[config.mk]
export PLATFORM = asap7
export DESIGN_NAME = pt8211_rx
export DESIGN_NICKNAME = d
export VERILOG_FILES = /design/src/rtl/audio_pkg.sv /design/src/rtl/sync_edge_det.sv /design/src/rtl/pt8211_rx.sv
export SDC_FILE = /design/constraint.sdc
export NUM_CORES = 1
export LEC_CHECK = 0
export ABC_CLOCK_PERIOD_IN_PS = 570
export BUFFER_PORTS_ARGS = -buffer_cell BUFx2_ASAP7_75t_R
export CORE_AREA = 1 1 11.1 11.3
export CORNER = BC
export DETAILED_ROUTE_END_ITERATION = 6
export DIE_AREA = 0 0 12.1 12.3
export GPL_ROUTABILITY_DRIVEN = 0
export PLACE_DENSITY = 0.84
export SLEW_MARGIN = 20
export SYNTH_ARGS = -nofsm -noshare
export SYNTH_HDL_FRONTEND = slang
export SYNTH_SLANG_ARGS = --single-unit
[constraint.sdc]
# times in ps, capacitances in fF
create_clock -name clk_27mhz -period 570 [get_ports clk_27mhz]
set_clock_uncertainty 5 [all_clocks]
set_input_delay 57 -clock clk_27mhz [delete_from_list [all_inputs] [get_ports clk_27mhz]]
set_output_delay 57 -clock clk_27mhz [all_outputs]
set_load 2 [all_outputs]
[src/rtl/audio_pkg.sv]
// Shared types for the PT8211 serial audio receive path.
// Sample/frame typedefs and receiver state encoding.
package audio_pkg;

  localparam int AUDIO_DW = 16;

  typedef logic [AUDIO_DW-1:0] sample_t;

  typedef struct packed {
    sample_t left;
    sample_t right;
  } stereo_frame_t;

  typedef enum logic [1:0] {
    HUNT,
    RIGHT,
    LEFT
  } rx_state_t;

endpackage

[src/rtl/sync_edge_det.sv]
// Multi-flop synchroniser for one asynchronous line,
// with single-cycle rise/fall pulses on the synchronised value.
module sync_edge_det #(
  parameter int STAGES = 2
) (
  input  logic clk_i,
  input  logic rst_i,
  input  logic d_i,
  output logic q_o,
  output logic rise_o,
  output logic fall_o
);

  logic [STAGES-1:0] sync_q;
  logic              prev_q;

  always_ff @(posedge clk_i) begin
    if (rst_i) begin
      sync_q <= '0;
      prev_q <= 1'b0;
    end else begin
      sync_q <= {sync_q[STAGES-2:0], d_i};
      prev_q <= sync_q[STAGES-1];
    end
  end

  assign q_o    = sync_q[STAGES-1];
  assign rise_o = sync_q[STAGES-1] & ~prev_q;
  assign fall_o = ~sync_q[STAGES-1] & prev_q;

endmodule

[src/rtl/pt8211_rx.sv]
// PT8211-format (LSB-justified, WS low = right) serial audio receiver
// delivering {left,right} frames on a valid/ready interface.
module pt8211_rx
  import audio_pkg::*;
#(
  parameter int DATA_WIDTH  = 16,
  parameter int SYNC_STAGES = 2,
  parameter int CNT_WIDTH   = 6
) (
  input  logic                  clk_27mhz,
  input  logic                  reset,
  input  logic                  bck,
  input  logic                  ws,
  input  logic                  din,
  output logic [DATA_WIDTH-1:0] out_left,
  output logic [DATA_WIDTH-1:0] out_right,
  output logic                  out_valid,
  input  logic                  out_ready,
  output logic                  frame_err,
  output logic                  overrun
);

  localparam logic [CNT_WIDTH-1:0] CNT_MAX = '1;
  localparam logic [CNT_WIDTH:0]   CNT_DW  = (CNT_WIDTH+1)'(DATA_WIDTH);

  logic bck_rise, ws_s, din_s;
  logic unused_bck_q, unused_bck_fall;
  logic unused_ws_rise, unused_ws_fall;
  logic unused_din_rise, unused_din_fall;

  sync_edge_det #(.STAGES(SYNC_STAGES)) u_bck (
    .clk_i (clk_27mhz),
    .rst_i (reset),
    .d_i   (bck),
    .q_o   (unused_bck_q),
    .rise_o(bck_rise),
    .fall_o(unused_bck_fall)
  );

  sync_edge_det #(.STAGES(SYNC_STAGES)) u_ws (
    .clk_i (clk_27mhz),
    .rst_i (reset),
    .d_i   (ws),
    .q_o   (ws_s),
    .rise_o(unused_ws_rise),
    .fall_o(unused_ws_fall)
  );

  sync_edge_det #(.STAGES(SYNC_STAGES)) u_din (
    .clk_i (clk_27mhz),
    .rst_i (reset),
    .d_i   (din),
    .q_o   (din_s),
    .rise_o(unused_din_rise),
    .fall_o(unused_din_fall)
  );

  rx_state_t             state_q, state_d;
  logic [DATA_WIDTH-1:0] shift_q, shift_d;
  logic [CNT_WIDTH-1:0]  cnt_q, cnt_d;
  logic                  wsp_q, wsp_d;
  logic [DATA_WIDTH-1:0] rbuf_q, rbuf_d;
  logic                  rok_q, rok_d;
  logic                  lead_q, lead_d;
  logic [DATA_WIDTH-1:0] left_q, left_d;
  logic [DATA_WIDTH-1:0] right_q, right_d;
  logic                  valid_q, valid_d;
  logic                  err_q, err_d;
  logic                  ovr_q, ovr_d;
  logic                  done, accept, cnt_ge;

  assign cnt_ge = {1'b0, cnt_q} >= CNT_DW;
  assign accept = valid_q & out_ready;

  always_comb begin
    state_d = state_q;
    shift_d = shift_q;
    cnt_d   = cnt_q;
    wsp_d   = wsp_q;
    rbuf_d  = rbuf_q;
    rok_d   = rok_q;
    lead_d  = lead_q;
    left_d  = left_q;
    right_d = right_q;
    valid_d = valid_q;
    err_d   = 1'b0;
    ovr_d   = 1'b0;
    done    = 1'b0;

    if (bck_rise) begin
      wsp_d = ws_s;
      if (ws_s != wsp_q) begin
        // ws change: previous word ended last edge, this bit opens a new one
        shift_d = {{(DATA_WIDTH-1){1'b0}}, din_s};
        cnt_d   = CNT_WIDTH'(1);
        unique case (state_q)
          HUNT: begin
            state_d = ws_s ? LEFT : RIGHT;
            rok_d   = 1'b0;
            lead_d  = ws_s;
          end
          RIGHT: begin
            state_d = LEFT;
            lead_d  = 1'b0;
            if (cnt_ge) begin
              rbuf_d = shift_q;
              rok_d  = 1'b1;
            end else begin
              rok_d = 1'b0;
              err_d = 1'b1;
            end
          end
          LEFT: begin
            state_d = RIGHT;
            rok_d   = 1'b0;
            lead_d  = 1'b0;
            if (!lead_q) begin
              if (!cnt_ge)    err_d = 1'b1;
              else if (rok_q) done  = 1'b1;
            end
          end
          default: state_d = HUNT;
        endcase
      end else begin
        shift_d = {shift_q[DATA_WIDTH-2:0], din_s};
        if (cnt_q != CNT_MAX) cnt_d = cnt_q + CNT_WIDTH'(1);
      end
    end

    if (accept) valid_d = 1'b0;

    if (done) begin
      if (!valid_q || accept) begin
        left_d  = shift_q;
        right_d = rbuf_q;
        valid_d = 1'b1;
      end else begin
        ovr_d = 1'b1;
      end
    end
  end

  always_ff @(posedge clk_27mhz) begin
    if (reset) begin
      state_q <= HUNT;
      shift_q <= '0;
      cnt_q   <= '0;
      wsp_q   <= 1'b0;
      rbuf_q  <= '0;
      rok_q   <= 1'b0;
      lead_q  <= 1'b0;
      left_q  <= '0;
      right_q <= '0;
      valid_q <= 1'b0;
      err_q   <= 1'b0;
      ovr_q   <= 1'b0;
    end else begin
      state_q <= state_d;
      shift_q <= shift_d;
      cnt_q   <= cnt_d;
      wsp_q   <= wsp_d;
      rbuf_q  <= rbuf_d;
      rok_q   <= rok_d;
      lead_q  <= lead_d;
      left_q  <= left_d;
      right_q <= right_d;
      valid_q <= valid_d;
      err_q   <= err_d;
      ovr_q   <= ovr_d;
    end
  end

  assign out_left  = left_q;
  assign out_right = right_q;
  assign out_valid = valid_q;
  assign frame_err = err_q;
  assign overrun   = ovr_q;

endmodule

==> impl_metrics.tcl, run 1 <==
set metrics [dict create \
    cts_made_buffers 9 \
    iteration_count_of_the_initial_detailed_routing_pass 4 \
    rr_endpoint "out_right[0]" \
    worstPathRequired_ps 607 \
    period_minus_slack_ps 321 \
    worstSetupStartpoint "state_q[1]" \
    cts.path.max_buffers 2 \
    internal_reg_to_reg_setup_slack_ps 249 \
    n_antenna_cell 0 \
    final-instance-count-excl-fill 471 \
    seq_power_share_pct 56.5 \
    detailedRoute.firstIterationViolations 112 \
    run_status "completed" \
    yosys.area.top_type_share_pct 45.5 \
    post-place-ws_ps 256 \
    grt_util_all_layers_pct 7.46 \
    worstPathMaxFanout 35 \
    tritoncts "built" \
    timing.critical_path.slowest_stage_cell "NAND3x2" \
    setup_repair_after_global_routing_missed_its_margin "false" \
    worstPathCellList "INVx1 > AND4x1 > NAND3x2 > AOI211x1" \
    placement.io_buffers 40 \
    start_kind "flop" \
    finalCritPeriodShare_pct 56.3 \
    globalRoute.totalOverflow 0 \
    initial_utilization_pct 54.3 \
    wl_m4_um 64 \
    worstReg2RegStart "state_q[1]" \
    stdcell_area_um2 58.4 \
    power_frac_comb_pct 4.5 \
    max-cap-violations 0 \
    htree_levels 3 \
    syn_to_final_growth_pct 7.14 \
    io_pins 41 \
    timing.final.setup_violations 0 \
    placedInstanceArea_um2 56.5 \
    end_kind "flop" \
    fin_nets 400 \
    die_w_um 12.1 \
    number_of_max_slew_violations_in_the_final_report 0 \
    netlist-cell-type-count 31 \
    synth.ff_latch_count 85 \
    postCtsResizedCells 0 \
    synthesis.instances 377 \
    netlist_area_um2 54.5 \
    ir_drop_mv 2.33 \
    worst-r2r-cell-count 4 \
    nFillCells 478 \
    worstSkewPairLatency_ps 49 \
    p_switching_w 0.0000922 \
    worstMarginPinSlew_ps 196 \
    numPlacedInstances 457 \
    worst_slack_ps 249 \
    numClockSinks 85 \
    largest_net_degree_at_the_start_of_global_routing 46 \
    total_leakage_power_nw 32.0 \
    m3_length_um 455 \
    area_of_the_die_um2 149 \
    critical-path-max-stage-delay_ps 108 \
    postRouteAntennaNets 0 \
    core_area_um2 100 \
    detailedPlacementHpwl_um 574 \
    post_route_cells_drive_above_1_share_pct 24.2 \
    synth_area_per_cell_um2 0.145 \
    post-cts-setup-buffers 0 \
    first_pass_grt_wire_length_mm 1.48 \
    data_arrival_at_the_endpoint_of_the_critical_path_ps 357 \
    cellPowerDensity_mw_per_mm2 7040 \
    path_class "reg2reg" \
    vias_per_cell 7.12 \
    maxSlewHeadroom_pct 38.8 \
    yosys_warnings 1 \
    mostFrequentLayoutCell "DFFHQNx1" \
    cell_internal_pwr_w 0.000319 \
    die_height_um 12.3 \
    detail_route.wl_per_cell_um 1.87 \
    drcViolationCount 0 \
    synth_top_cell_by_area "DFFHQNx1" \
    post_synth_main_area_contributors "DFFHQNx1 45%, AOI211x1 15%, AND4x1 6.4%" \
    most-common-layout-cells "85 x DFFHQNx1, 61 x INVx1, 49 x BUFx2" \
    async_reset_ff_share_pct 0 \
    postRouteWirelength_um 881 \
    synth_ff_type "DFFHQNx1" \
    routed-via-count 3353 \
    ctsRootBufferMaster "BUFx2" \
    clkTransAtPathRegs_ps 29 \
    synth_fp_nets 383 \
    placementRows 37 \
    swShare_pct 22.4 \
    totalNegativeSetupSlack_ps 0 \
    finalHoldViolations 0 \
    worst_min_path_class "in2reg" \
    synth_seq_area_share_pct 45.5 \
    power.clock.fraction_pct 39.1 \
    critPathCapture "out_right[0]" \
    max_freq_ghz 3.12 \
    grt_pass1_vias 3138 \
    cts_hold_repair.buffers 0 \
    routedLengthm2_um 340 \
]
logic make-up after synthesis:
family | after synthesis | share of synthesized area [%]
flops | 85 | 45.5
compound gates | 90 | 24.4
xor+xnor | 2 | 0.588
buf+inv | 97 | 10.9
simple gates | 103 | 18.7
cells in the mapped netlist, drive strengths merged (3+ instances only):
cell type,n
NAND2,22
DFFHQN,85
OR4,4
AO21,7
OR2,6
NOR2,6
AOI211,47
AND5,3
AND3,16
AND2,5
BUF,35
OA211,21
AND4,34
OR3,5
INV,62
AOI21,9
flip-flops by register name, indices dropped and copies added (netlist names):
name	count
u_bck.prev_q	1
overrun	1
wsp_q	1
frame_err	1
out_right	16
rok_q	1
state_q	2
u_bck.sync_q	2
lead_q	1
out_left	16
u_ws.sync_q	2
shift_q	16
out_valid	1
u_din.sync_q	2
rbuf_q	16
cnt_q	6
per-stage QoR:
| stage | hold WS, ps | util, % | total power [W] |
|---|---|---|---|
| 2_1_floorplan | 27.8 | - | 0.000259 |
| 3_3_place_gp | 27.9 | 56.3 | 0.000259 |
| 3_5_place_dp | 28.5 | 56.3 | 0.000260 |
| 4_1_cts | 11.9 | 58.2 | 0.000412 |
| 5_1_grt | 9.32 | 58.2 | 0.000419 |
| 6_report | 12.4 | 58.2 | 0.000411 |
worst min-delay path by stage:
stage | from | to | slack (ps) | cells past startpoint
floorplan | u_bck.sync_q[0] | u_bck.sync_q[1] | 28 | 1
global placement | u_din.sync_q[0] | u_din.sync_q[1] | 28 | 1
detailed placement | u_ws.sync_q[0] | u_ws.sync_q[1] | 28 | 1
CTS | din | u_din.sync_q[0] | 12 | 2
global route | ws | u_ws.sync_q[0] | 9 | 2
finish | din | u_din.sync_q[0] | 12 | 2
layer usage:
layer | share of wire, % | track usage, % | vias to the layer above
M2 | 39 | 16.8 | 1829
M6 | 0 | 0 | 0
M4 | 7.3 | 2.15 | 34
M7 | 0 | 0 | -
M1 | - | - | 1341
M5 | 2.4 | 2.07 | 0
M3 | 52 | 15.2 | 149
critical path: cells and delay by family (launching register included):
family	cells	cell delay, ps
and+or+nand+nor	2	181
DFF	1	53
AOI/OAI and AO/OA	1	34
buffers and inverters	1	19
final cells by class:
class	count	area [um2]	area share [%]
multi-input cells	195	23.8	40.7
flip-flops and latches	85	24.8	42.4
inverters	62	2.73	4.67
repair buffers	41	3.00	5.14
clock buffers	13	1.88	3.22
clock inverters	1	0.0729	0.125
well taps	74	2.16	3.69
power groups by stage:
| stage | Clock, W | Sequential (W) | Combinational [W] |
|---|---|---|---|
| after floorplan | 0 | 0.000240 | 0.0000190 |
| after CTS | 0.000161 | 0.000232 | 0.0000185 |
| after global placement | 0 | 0.000241 | 0.0000182 |
| final | 0.000161 | 0.000232 | 0.0000185 |
| after global routing | 0.000168 | 0.000233 | 0.0000193 |
| after detailed placement | 0 | 0.000241 | 0.0000184 |
Power figures use the tool's default switching activity.
==> run 2: changes to the inputs <==
--- a/config.mk
+++ b/config.mk
@@ -5,7 +5,7 @@
 export SDC_FILE = /design/constraint.sdc
 export NUM_CORES = 1
 export LEC_CHECK = 0
-export ABC_CLOCK_PERIOD_IN_PS = 570
+export ABC_CLOCK_PERIOD_IN_PS = 310
 export BUFFER_PORTS_ARGS = -buffer_cell BUFx2_ASAP7_75t_R
 export CORE_AREA = 1 1 11.1 11.3
 export CORNER = BC
==> constraint.sdc (replaced) <==
# times in ps, capacitances in fF
create_clock -name clk_27mhz -period 310 [get_ports clk_27mhz]
set_clock_uncertainty 5 [all_clocks]
set_input_delay 31 -clock clk_27mhz [delete_from_list [all_inputs] [get_ports clk_27mhz]]
set_output_delay 31 -clock clk_27mhz [all_outputs]
set_load 2 [all_outputs]
==> run 2 against run 1 <==
Sequential cell count did not move. Die area is the same. First-iteration DRC count is 1.8% higher. Largest power group unchanged.
==> impl_metrics.tcl, run 2 (synthesized netlist as in run 1, its figures left out) <==
set metrics [dict create \
    grt_util_all_layers_pct 7.42 \
    htree_levels 3 \
    worst_slack_ps 55.4 \
    globalRoute.totalOverflow 0 \
    finalCritPeriodShare_pct 82.1 \
    detail_route.wl_per_cell_um 1.79 \
    fin_nets 414 \
    finalHoldViolations 0 \
    timing.critical_path.slowest_stage_cell "DFFHQNx1" \
    setup_repair_after_global_routing_missed_its_margin "false" \
    hp-start "out_ready" \
    iteration_count_of_the_initial_detailed_routing_pass 3 \
    placementRows 37 \
    worst_min_path_class "in2reg" \
    end_kind "flop" \
    worstMarginPinSlew_ps 135 \
    timing.final.setup_violations 0 \
    post-place-ws_ps 72.3 \
    worstPathCellList "INVx2 > AND3x4 > NAND3x2 > BUFx3 > AOI211x1" \
    internal_reg_to_reg_setup_slack_ps 55 \
    worstPathRequired_ps 351 \
    cts_made_buffers 9 \
    placement.io_buffers 40 \
    post_route_cells_drive_above_1_share_pct 27.1 \
    routed-via-count 3301 \
    ctsRootBufferMaster "BUFx2" \
    detailedRoute.firstIterationViolations 114 \
    worstSkewPairLatency_ps 50 \
    vias_per_cell 6.78 \
    max_freq_ghz 3.93 \
    period_minus_slack_ps 255 \
    start_kind "flop" \
    cts.path.max_buffers 2 \
    cellPowerDensity_mw_per_mm2 12700 \
    ir_drop_mv 5.25 \
    worstSetupStartpoint "u_bck.sync_q[1]" \
    initial_utilization_pct 54.3 \
    drcViolationCount 0 \
    detailedPlacementHpwl_um 608 \
    postRouteAntennaNets 0 \
    most-common-layout-cells "85 x DFFHQNx1, 61 x INVx1, 58 x BUFx2" \
    io_pins 41 \
    critical-path-max-stage-delay_ps 56 \
    numClockSinks 85 \
    postRouteWirelength_um 872 \
    data_arrival_at_the_endpoint_of_the_critical_path_ps 295 \
    clkTransAtPathRegs_ps 34 \
    n_antenna_cell 0 \
    mostFrequentLayoutCell "DFFHQNx1" \
    tritoncts "built" \
    max-cap-violations 0 \
    path_class "reg2reg" \
    total_leakage_power_nw 33.2 \
    core_area_um2 100 \
    syn_to_final_growth_pct 9.63 \
    first_pass_grt_wire_length_mm 1.46 \
    grt_pass1_vias 3191 \
    worstPathMaxFanout 43 \
    run_status "completed" \
    totalNegativeSetupSlack_ps 0 \
    largest_net_degree_at_the_start_of_global_routing 44 \
    die_height_um 12.3 \
    number_of_max_slew_violations_in_the_final_report 0 \
    worstReg2RegStart "u_bck.sync_q[1]" \
    area_of_the_die_um2 149 \
    maxSlewHeadroom_pct 57.9 \
    die_w_um 12.1 \
]
==> run 2: changes by cell type in the layout (fill, tap and decap cells not counted) <==
cell | previous run | this run
INVx5 | 0 | 2
CKINVDCx5p33 | 0 | 1
BUFx3 | 1 | 7
BUFx12 | 1 | 0
BUFx2 | 49 | 58
BUFx4f | 1 | 0
==> run 2: area by class of cell <==
| class | instances | area [um2] |
|---|---|---|
| fillers | 469 | 40.6 |
| flip-flops and latches | 85 | 24.8 |
| multi-input cells | 195 | 23.8 |
| repair buffers | 55 | 4.11 |
| inverters | 62 | 2.73 |
| well taps | 74 | 2.16 |
| clock buffers | 12 | 1.60 |
| clock inverters | 4 | 0.598 |
==> run 2: stage by stage <==
stage	util, %	area [um2]	cells	power (W)	hold slack [ps]
floorplan	-	54.5	377	0.000476	27.8
global placement	56.8	57.0	463	0.000476	28.2
detailed placement	56.8	57.0	463	0.000477	28.3
CTS	59.6	59.8	487	0.000761	4.05
global route	59.6	59.8	487	0.000774	2.81
finish	59.6	59.8	487	0.000760	6.16
==> run 2: worst paths after layout <==
| path | endpoint | cells past startpoint |
|---|---|---|
| max | out_right[15] | 5 |
| min | overrun | 4 |
| max reg2reg | out_right[15] | 5 |
| min reg2reg | u_ws.sync_q[1] | 1 |
==> run 2: report_power, final <==
part,internal (W),switching (W),leakage (nW)
clock network,0.000140,0.000156,1.65
registers,0.000419,0.00000777,14.0
logic,0.0000141,0.0000227,17.6
total,0.000573,0.000187,33.2
==> run 2: per-layer routing <==
metal / global-route usage (%) / up-vias / routed length [um]
M7: 0 / - / 0
M6: 0 / 0 / 0
M5: 2.15 / 0 / 18
M4: 2.34 / 25 / 53
M3: 15.6 / 130 / 450
M2: 16.0 / 1775 / 350
M1: - / 1371 / -
==> run 2: critical path: cells and delay by family, from the launching register on <==
family | cells | cell delay, ps
AO/OA/AOI/OAI | 1 | 21
AND/OR/NAND/NOR | 2 | 85
buffers and inverters | 2 | 61
flip-flops | 1 | 56
==> run 2: repair_timing <==
item / CTS / global route
endpoints found under the hold margin: 8 / 0
setup buffers: 0 / 0
hold buffers: 8 / 0
setup endpoints to repair: 0 / 0
resized for setup: 0 / 0
